==> src/rtl/id_ex_stage_if.sv <==
// Decode-to-execute bundle for the ID/EX stage: decoded instruction in, registered
// instruction plus hazard controls out. master = decode side, slave = ID/EX stage.
interface id_ex_stage_if #(
  parameter int DATA_W = 32,
  parameter int CNT_W  = 16
);
  logic [4:0]        ifid_rs;
  logic [4:0]        ifid_rt;
  logic [4:0]        ifid_rd;
  logic [1:0]        id_wb;
  logic [1:0]        id_m;
  logic [3:0]        id_ex;
  logic [DATA_W-1:0] id_rs_data;
  logic [DATA_W-1:0] id_rt_data;
  logic [DATA_W-1:0] id_imm;
  logic [DATA_W-1:0] id_pc4;
  logic              flush;

  logic [1:0]        idex_wb;
  logic [1:0]        idex_m;
  logic [3:0]        idex_ex;
  logic [DATA_W-1:0] idex_rs_data;
  logic [DATA_W-1:0] idex_rt_data;
  logic [DATA_W-1:0] idex_imm;
  logic [DATA_W-1:0] idex_pc4;
  logic [4:0]        idex_rs;
  logic [4:0]        idex_rt;
  logic [4:0]        idex_rd;
  logic              pc_write;
  logic              ifid_write;
  logic              stall;
  logic [CNT_W-1:0]  stall_count;

  modport master (
    output ifid_rs, ifid_rt, ifid_rd, id_wb, id_m, id_ex,
           id_rs_data, id_rt_data, id_imm, id_pc4, flush,
    input  idex_wb, idex_m, idex_ex, idex_rs_data, idex_rt_data, idex_imm, idex_pc4,
           idex_rs, idex_rt, idex_rd, pc_write, ifid_write, stall, stall_count
  );

  modport slave (
    input  ifid_rs, ifid_rt, ifid_rd, id_wb, id_m, id_ex,
           id_rs_data, id_rt_data, id_imm, id_pc4, flush,
    output idex_wb, idex_m, idex_ex, idex_rs_data, idex_rt_data, idex_imm, idex_pc4,
           idex_rs, idex_rt, idex_rd, pc_write, ifid_write, stall, stall_count
  );
endinterface

==> src/rtl/id_ex_stage.sv <==
// ID/EX pipeline register with load-use hazard detection and bubble insertion.
// Optional saturating stall counter is built only when IDEX_STALL_CNT_EN is defined.
module id_ex_stage #(
  parameter int DATA_W = 32,
  parameter int CNT_W  = 16
) (
  input logic         clk,
  input logic         rst,
  id_ex_stage_if.slave bus
);

  logic hazard;
  logic bubble;

  // Conservative: both source fields compared, rt==0 still counts as a match.
  assign hazard         = bus.idex_m[1] &&
                          ((bus.idex_rt == bus.ifid_rs) || (bus.idex_rt == bus.ifid_rt));
  assign bus.stall      = hazard && !bus.flush;
  assign bus.pc_write   = !bus.stall;
  assign bus.ifid_write = !bus.stall;
  assign bubble         = bus.flush || bus.stall;

  always_ff @(posedge clk) begin
    if (rst) begin
      bus.idex_wb      <= 2'b00;
      bus.idex_m       <= 2'b00;
      bus.idex_ex      <= 4'b0000;
      bus.idex_rs_data <= {DATA_W{1'b0}};
      bus.idex_rt_data <= {DATA_W{1'b0}};
      bus.idex_imm     <= {DATA_W{1'b0}};
      bus.idex_pc4     <= {DATA_W{1'b0}};
      bus.idex_rs      <= 5'd0;
      bus.idex_rt      <= 5'd0;
      bus.idex_rd      <= 5'd0;
    end else begin
      // A bubble only zeroes control; datapath fields still load so they stay deterministic.
      if (bubble) begin
        bus.idex_wb <= 2'b00;
        bus.idex_m  <= 2'b00;
        bus.idex_ex <= 4'b0000;
      end else begin
        bus.idex_wb <= bus.id_wb;
        bus.idex_m  <= bus.id_m;
        bus.idex_ex <= bus.id_ex;
      end
      bus.idex_rs_data <= bus.id_rs_data;
      bus.idex_rt_data <= bus.id_rt_data;
      bus.idex_imm     <= bus.id_imm;
      bus.idex_pc4     <= bus.id_pc4;
      bus.idex_rs      <= bus.ifid_rs;
      bus.idex_rt      <= bus.ifid_rt;
      bus.idex_rd      <= bus.ifid_rd;
    end
  end

`ifdef IDEX_STALL_CNT_EN
  logic [CNT_W-1:0] stall_cnt;

  always_ff @(posedge clk) begin
    if (rst) begin
      stall_cnt <= {CNT_W{1'b0}};
    end else if (bus.stall && (stall_cnt != {CNT_W{1'b1}})) begin
      stall_cnt <= stall_cnt + CNT_W'(1);
    end
  end

  assign bus.stall_count = stall_cnt;
`else
  assign bus.stall_count = {CNT_W{1'b0}};
`endif

endmodule

==> src/flat_wrapper.sv <==
// flat-port wrapper written by rule: the top's interface ports become plain ports
module id_ex_stage_flat 
#(
  parameter int DATA_W = 32,
  parameter int CNT_W  = 16
)
  (clk, rst, bus_ifid_rs, bus_ifid_rt, bus_ifid_rd, bus_id_wb, bus_id_m, bus_id_ex, bus_id_rs_data, bus_id_rt_data, bus_id_imm, bus_id_pc4, bus_flush, bus_idex_wb, bus_idex_m, bus_idex_ex, bus_idex_rs_data, bus_idex_rt_data, bus_idex_imm, bus_idex_pc4, bus_idex_rs, bus_idex_rt, bus_idex_rd, bus_pc_write, bus_ifid_write, bus_stall, bus_stall_count);
  id_ex_stage_if #(.DATA_W(DATA_W), .CNT_W(CNT_W)) bus_i ();
  input logic clk;
  input logic rst;
  input wire logic [$bits(bus_i.ifid_rs)-1:0] bus_ifid_rs;
  input wire logic [$bits(bus_i.ifid_rt)-1:0] bus_ifid_rt;
  input wire logic [$bits(bus_i.ifid_rd)-1:0] bus_ifid_rd;
  input wire logic [$bits(bus_i.id_wb)-1:0] bus_id_wb;
  input wire logic [$bits(bus_i.id_m)-1:0] bus_id_m;
  input wire logic [$bits(bus_i.id_ex)-1:0] bus_id_ex;
  input wire logic [$bits(bus_i.id_rs_data)-1:0] bus_id_rs_data;
  input wire logic [$bits(bus_i.id_rt_data)-1:0] bus_id_rt_data;
  input wire logic [$bits(bus_i.id_imm)-1:0] bus_id_imm;
  input wire logic [$bits(bus_i.id_pc4)-1:0] bus_id_pc4;
  input wire logic [$bits(bus_i.flush)-1:0] bus_flush;
  output wire logic [$bits(bus_i.idex_wb)-1:0] bus_idex_wb;
  output wire logic [$bits(bus_i.idex_m)-1:0] bus_idex_m;
  output wire logic [$bits(bus_i.idex_ex)-1:0] bus_idex_ex;
  output wire logic [$bits(bus_i.idex_rs_data)-1:0] bus_idex_rs_data;
  output wire logic [$bits(bus_i.idex_rt_data)-1:0] bus_idex_rt_data;
  output wire logic [$bits(bus_i.idex_imm)-1:0] bus_idex_imm;
  output wire logic [$bits(bus_i.idex_pc4)-1:0] bus_idex_pc4;
  output wire logic [$bits(bus_i.idex_rs)-1:0] bus_idex_rs;
  output wire logic [$bits(bus_i.idex_rt)-1:0] bus_idex_rt;
  output wire logic [$bits(bus_i.idex_rd)-1:0] bus_idex_rd;
  output wire logic [$bits(bus_i.pc_write)-1:0] bus_pc_write;
  output wire logic [$bits(bus_i.ifid_write)-1:0] bus_ifid_write;
  output wire logic [$bits(bus_i.stall)-1:0] bus_stall;
  output wire logic [$bits(bus_i.stall_count)-1:0] bus_stall_count;
  assign bus_i.ifid_rs = bus_ifid_rs;
  assign bus_i.ifid_rt = bus_ifid_rt;
  assign bus_i.ifid_rd = bus_ifid_rd;
  assign bus_i.id_wb = bus_id_wb;
  assign bus_i.id_m = bus_id_m;
  assign bus_i.id_ex = bus_id_ex;
  assign bus_i.id_rs_data = bus_id_rs_data;
  assign bus_i.id_rt_data = bus_id_rt_data;
  assign bus_i.id_imm = bus_id_imm;
  assign bus_i.id_pc4 = bus_id_pc4;
  assign bus_i.flush = bus_flush;
  assign bus_idex_wb = bus_i.idex_wb;
  assign bus_idex_m = bus_i.idex_m;
  assign bus_idex_ex = bus_i.idex_ex;
  assign bus_idex_rs_data = bus_i.idex_rs_data;
  assign bus_idex_rt_data = bus_i.idex_rt_data;
  assign bus_idex_imm = bus_i.idex_imm;
  assign bus_idex_pc4 = bus_i.idex_pc4;
  assign bus_idex_rs = bus_i.idex_rs;
  assign bus_idex_rt = bus_i.idex_rt;
  assign bus_idex_rd = bus_i.idex_rd;
  assign bus_pc_write = bus_i.pc_write;
  assign bus_ifid_write = bus_i.ifid_write;
  assign bus_stall = bus_i.stall;
  assign bus_stall_count = bus_i.stall_count;
  id_ex_stage #(.DATA_W(DATA_W), .CNT_W(CNT_W)) u_core (.clk(clk), .rst(rst), .bus(bus_i));
endmodule
==> config.mk <==
export PLATFORM = asap7
export DESIGN_NAME = id_ex_stage_flat
export DESIGN_NICKNAME = d
export VERILOG_FILES = /design/src/rtl/id_ex_stage_if.sv /design/src/rtl/id_ex_stage.sv /design/src/flat_wrapper.sv
export SDC_FILE = /design/constraint.sdc
export NUM_CORES = 1
export LEC_CHECK = 0
export BUFFER_PORTS_ARGS = -buffer_cell BUFx4_ASAP7_75t_R
export CORE_MARGIN = 1
export CORE_UTILIZATION = 41
export CORNER = TC
export CTS_CLUSTER_DIAMETER = 50
export DETAILED_ROUTE_END_ITERATION = 16
export HOLD_SLACK_MARGIN = 15.0
export PLACE_DENSITY_LB_ADDON = 0.3
export SYNTH_ARGS = -nofsm -noshare
export SYNTH_HDL_FRONTEND = slang
export SYNTH_SLANG_ARGS = --single-unit
==> constraint.sdc <==
# times in ps, capacitances in fF
create_clock -name clk -period 200 [get_ports clk]
set_input_delay 10 -clock clk [delete_from_list [all_inputs] [get_ports clk]]
set_output_delay 10 -clock clk [all_outputs]
set_load 0.5 [all_outputs]
==> out/results.ini, run 1 <==
[detailed_routing]
drt_iter0_markers=88
highest_layer=M5
wirelength_um=2490
drtPass1Iterations=4
wl_m4_um=358
postRouteAntennaNets=0
vias=7015
wl_m3_um=1230
drc=0
vias_per_cell=5.19
wire_per_inst_um=1.84
drt-m2-wl_um=749

[clocking]
cts_sinks=151
cts_tree=built
root_buffer=BUFx4
cts-htree-levels=4
clockBufferDepth=2
numCtsBuffers=17
worstSkewPairLatency_ps=83
clk_pin_slew_worst_paths_ps=15

[timing]
fin_crit_ps=280
finalSetupViolations=13
min_period_over_period_pct=140
rsz0062_at_grt=true
clock_skew_ps=4.62
max_slew_margin_pct=72.9
tns_ps=-365
worst_slack_ps=-80.3
max_freq_mhz=3570
worst_pin_slew_ps=86.7
hold_viol=18
whs_ps=-41.2
slew_viol_final=0

[die]
start_util_pct=41.8
coreArea_um2=169
die_h_um=15.1
die_area_um2=229
num_rows=48
io_pins=324
fp.dieW_um=15.1

[pwr]
ir_worst_vdd_mv=5.90
p_comb_share_pct=18.4
power.leakage_nw=138
power_frac_clock_pct=39.8
power_mw=2.25
power.density_nw_per_um2=16100
swShare_pct=21.3
pwr-share-seq_pct=41.8
p_int_mw=1.77
p_switching_mw=0.481

[yosys]
ys_seq_area_share_pct=62.2
ys_types=16
ys_warn_count=1
syn_inst=515
syn_area_um2=70.8
ys_ff_latch=151
syn_area_per_cell_um2=0.137

[critical_path]
r2r_cells=5
crit_type=reg2out
startpoint_type=register
cp_max_fo=4
cp_cell_sequence=XOR2x1 -> AND4x2 -> AOI22x1 -> BUFx4
critical_path_required_ps=190
cp.arrival_ps=270
cp_slowest_stage_delay_ps=69
reg2reg_to=u_core.bus.idex_m[0]$_SDFF_PP0_
r2r_setup_slack_ps=-16
crit_slowest_cell=DFFHQNx1
critPathCaptureType=output pin
rr_startpoint=u_core.bus.idex_rt[3]$_SDFF_PP0_

[global_route]
grt_overflow=0
grt_usage_pct=10.3
grt_pass1_vias=6103
grt_max_degree=70
grt_pass1_wl_um=2920

[layout]
finish.instance_area_um2=140
final_core_util_pct=82.7
num-fill-cells=589
fin_cells=1352
layout-drive-gt1-share_pct=72.5
layout_commonest_cell=BUFx2
n_antenna_cell=0
syn_to_final_growth_pct=98.0
final_net_count=1401
layout_common_cells=415 x BUFx2, 302 x BUFx4, 151 x DFFHQNx1

[min_path]
min_path_cells=2
min_path_type=in2reg
hold_path_startpoint=bus_ifid_rt[4]
holdPathEnd=u_core.bus.idex_rt[4]$_SDFF_PP0_

[placement]
buffer_ports.inserted=307
dpl_cell_area_um2=104
detailedPlace.worstSlack_ps=-1.86
post-place-cells=906
dp_hpwl_um=1370
gp_congestion=0.558

[status]
status=finished, violations left
violations=hold timing, setup timing

[run]
maxCapViolCount=0

layout make-up:
| type | count | area, µm² | share of cell area (%) |
|---|---|---|---|
| timing repair buffer | 732 | 62.8 | 44.8 |
| sequential | 151 | 44.0 | 31.4 |
| multi-input combinational | 177 | 17.6 | 12.5 |
| inverter | 152 | 6.69 | 4.78 |
| clock buffer | 25 | 5.29 | 3.78 |
| tap | 96 | 2.80 | 2.00 |
| tie | 16 | 0.700 | 0.499 |
| clock inverter | 3 | 0.262 | 0.187 |
registers in the layout (all words and copies together), names as in the netlist:
| name | cells |
|---|---|
| u_core.bus.idex_imm | 32 |
| u_core.bus.idex_rd | 5 |
| u_core.bus.idex_pc4 | 32 |
| u_core.bus.idex_ex | 4 |
| u_core.bus.idex_wb | 2 |
| u_core.bus.idex_rt | 5 |
| u_core.bus.idex_m | 2 |
| u_core.bus.idex_rt_data | 32 |
| u_core.bus.idex_rs | 5 |
| u_core.bus.idex_rs_data | 32 |
cell usage after synthesis, drive strengths merged:
master	number	share of area (%)
AOI22	1	0.21
AND4	1	0.14
BUF	34	3.5
TIELO	1	0.062
INV	152	9.4
XOR2	9	2.2
NOR2	2	0.25
AOI221	8	2.3
DFFHQN	151	62
OA21	1	0.14
AND2	144	18
AND5	1	0.41
AO22	1	0.21
NAND2	9	1.1
cells by family (layout without fill, tap and decap cells):
group / count (synthesis) / in the layout / share of synthesized area, %
AO/OA/AOI/OAI: 11 / 11 / 2.86
flip-flops: 151 / 151 / 62.2
buffers and inverters: 186 / 912 / 12.9
AND/OR/NAND/NOR: 157 / 157 / 19.7
XOR/XNOR: 9 / 9 / 2.20
other: 1 / 16 / 0.0618
power by group through the flow:
stage	clock network, mW	logic (mW)	registers (mW)
detailed placement	0	0.266	0.966
finish	0.897	0.415	0.943
floorplan	0	0.0980	0.964
global route	0.928	0.431	0.944
global placement	0	0.263	0.966
CTS	0.892	0.329	0.941
how the worst max path moves through the flow:
stage,endpoint,from,cells past startpoint
floorplan,bus_pc_write,u_core.bus.idex_rt[3]$_SDFF_PP0_,4
global placement,bus_stall,u_core.bus.idex_rt[3]$_SDFF_PP0_,4
detailed placement,bus_stall,u_core.bus.idex_rt[4]$_SDFF_PP0_,4
CTS,bus_stall,u_core.bus.idex_rt[1]$_SDFF_PP0_,4
global route,bus_ifid_write,u_core.bus.idex_rt[2]$_SDFF_PP0_,4
finish,bus_ifid_write,u_core.bus.idex_rt[2]$_SDFF_PP0_,4
worst max-delay path, delay by kind of cell, from the launching register on:
family,cells,cell delay (ps)
AOI/OAI and AO/OA,1,16
xor gates and xnor gates,1,28
buffers and inverters,1,28
DFF,1,69
and+or+nand+nor,1,45
routing by layer:
layer  up-vias  GRT usage, %
M1        2835             -
M2        3431          17.9
M3         571          20.3
M4         178          6.91
M5           0          5.46
M6           0             0
M7           -             0
timing repair:
action / in CTS / in global routing
endpoints found under the setup margin: 14 / 15
hold endpoints to repair: 151 / 151
cloned: 0 / 0
setup buffers: 2 / 1
gates resized for setup: 9 / 3
pin swaps: 5 / 4
hold buffers: 189 / 226
(Power assumes the default switching activity.)
==> run 2: changes to the inputs <==
--- a/config.mk
+++ b/config.mk
@@ -6,7 +6,7 @@
 export NUM_CORES = 1
 export LEC_CHECK = 0
 export BUFFER_PORTS_ARGS = -buffer_cell BUFx4_ASAP7_75t_R
-export CORE_MARGIN = 1
+export CORE_MARGIN = 0.75
 export CORE_UTILIZATION = 41
 export CORNER = TC
 export CTS_CLUSTER_DIAMETER = 50
==> constraint.sdc (replaced) <==
# times in ps, capacitances in fF
create_clock -name clk -period 241 [get_ports clk]
set_input_delay 12.05 -clock clk [delete_from_list [all_inputs] [get_ports clk]]
set_output_delay 12.05 -clock clk [all_outputs]
set_load 0.5 [all_outputs]
==> out/results.ini, run 2 (synthesized netlist as in run 1, its figures left out) <==
[global_route]
grt_usage_pct=10.5
grt_max_degree=71
grt_pass1_wl_um=2800
grt_overflow=0
grt_pass1_vias=6131

[die]
coreArea_um2=170
die_h_um=14.6
fp.dieW_um=14.6
start_util_pct=41.6
die_area_um2=214
io_pins=324
num_rows=48

[clocking]
clockBufferDepth=2
worstSkewPairLatency_ps=85
cts-htree-levels=4
root_buffer=BUFx4
clk_pin_slew_worst_paths_ps=18
cts_sinks=151
numCtsBuffers=17
cts_tree=built

[detailed_routing]
drt-m2-wl_um=719
postRouteAntennaNets=0
drt_iter0_markers=138
highest_layer=M5
wire_per_inst_um=1.84
vias=7083
drc=0
wl_m4_um=342
wirelength_um=2490
wl_m3_um=1290
vias_per_cell=5.22
drtPass1Iterations=4

[pwr]
power.leakage_nw=138
ir_worst_vdd_mv=5.64
power.density_nw_per_um2=13600

[timing]
finalSetupViolations=3
slew_viol_final=0
max_freq_mhz=3520
worst_pin_slew_ps=85.0
min_period_over_period_pct=118
hold_viol=27
whs_ps=-43.7
max_slew_margin_pct=73.4
rsz0062_at_grt=true
fin_crit_ps=284
clock_skew_ps=5.40
worst_slack_ps=-42.8

[critical_path]
critPathCaptureType=output pin
startpoint_type=register
cp.arrival_ps=272
cp_max_fo=3
critical_path_required_ps=229
crit_type=reg2out

[layout]
final_net_count=1403
layout-drive-gt1-share_pct=72.6
layout_common_cells=417 x BUFx2, 305 x BUFx4, 151 x INVx1, 151 x DFFHQNx1, 143 x AND2x2
n_antenna_cell=0
layout_commonest_cell=BUFx2
syn_to_final_growth_pct=99.8

[placement]
gp_congestion=0.552
buffer_ports.inserted=307
detailedPlace.worstSlack_ps=34.7
dp_hpwl_um=1270

[run]
maxCapViolCount=0

[status]
violations=hold timing, setup timing
status=finished, violations left

[min_path]
min_path_type=in2reg

==> run 2: changes by cell type in the layout (fill, tap and decap cells not counted), sizes merged <==
cell | previous run | this run
BUF | 757 | 756
CKINVDC | 0 | 3
INV | 155 | 159
==> run 2: critical path, cell delays in order, from the launching register on <==
cell,delay (ps)
DFFHQNx1,70
XOR2x1,29
AND5x2,46
AO22x2,26
BUFx6f,15
==> run 2: layout make-up <==
cell class / instances / area, µm²
tie: 16 / 0.700
clock buffer: 22 / 5.00
sequential: 151 / 44.0
multi-input combinational: 177 / 17.6
timing repair buffer: 734 / 62.9
clock inverter: 10 / 1.72
inverter: 152 / 6.68
tap: 96 / 2.80
fill: 541 / 28.7
==> run 2: report_power, final <==
group | switching [mW] | total, mW | internal (mW) | leakage (nW)
clock network | 0.337 | 0.803 | 0.466 | 9.00
logic | 0.103 | 0.345 | 0.242 | 95.0
registers | 0.0149 | 0.781 | 0.766 | 34.4
==> run 2: timing repair <==
action / 4_1_cts / 5_1_grt
resized for setup: 6 / 0
setup endpoints to repair: 3 / 3
endpoints found under the hold margin: 151 / 151
hold buffers: 189 / 228
setup buffers: 4 / 2
pin swaps: 9 / 3
==> run 2: per-stage QoR <==
stage | instance area [µm²] | std cells | total power, mW | setup TNS (ps) | util [%]
after global routing | 141 | 1358 | 1.97 | -152 | 83.1
after CTS | 125 | 1128 | 1.85 | -123 | 73.3
after global placement | 104 | 903 | 1.02 | 0 | 60.9
after detailed placement | 104 | 903 | 1.02 | 0 | 60.9
after floorplan | 71.4 | 530 | 0.882 | 0 | -
final | 141 | 1358 | 1.93 | -123 | 83.1
==> run 2: metal layers <==
| layer | global-route usage, % | vias up |
|---|---|---|
| M2 | 17.6 | 3525 |
| M4 | 7.50 | 172 |
| M3 | 21.1 | 540 |
| M7 | 0 | - |
| M1 | - | 2846 |
| M5 | 5.66 | 0 |
| M6 | 0 | 0 |
==> run 2: worst paths after layout <==
check | from | endpoint | slack (ps) | cells past startpoint
worst max-delay path | u_core.bus.idex_rt[3]$_SDFF_PP0_ | bus_stall | -43 | 4
worst min-delay path | bus_ifid_rt[0] | u_core.bus.idex_rt[0]$_SDFF_PP0_ | -44 | 2
worst max register to register | u_core.bus.idex_rt[3]$_SDFF_PP0_ | u_core.bus.idex_ex[0]$_SDFF_PP0_ | 22 | 5
worst min register to register | u_core.bus.idex_m[1]$_SDFF_PP0_ | u_core.bus.idex_wb[0]$_SDFF_PP0_ | 101 | 3
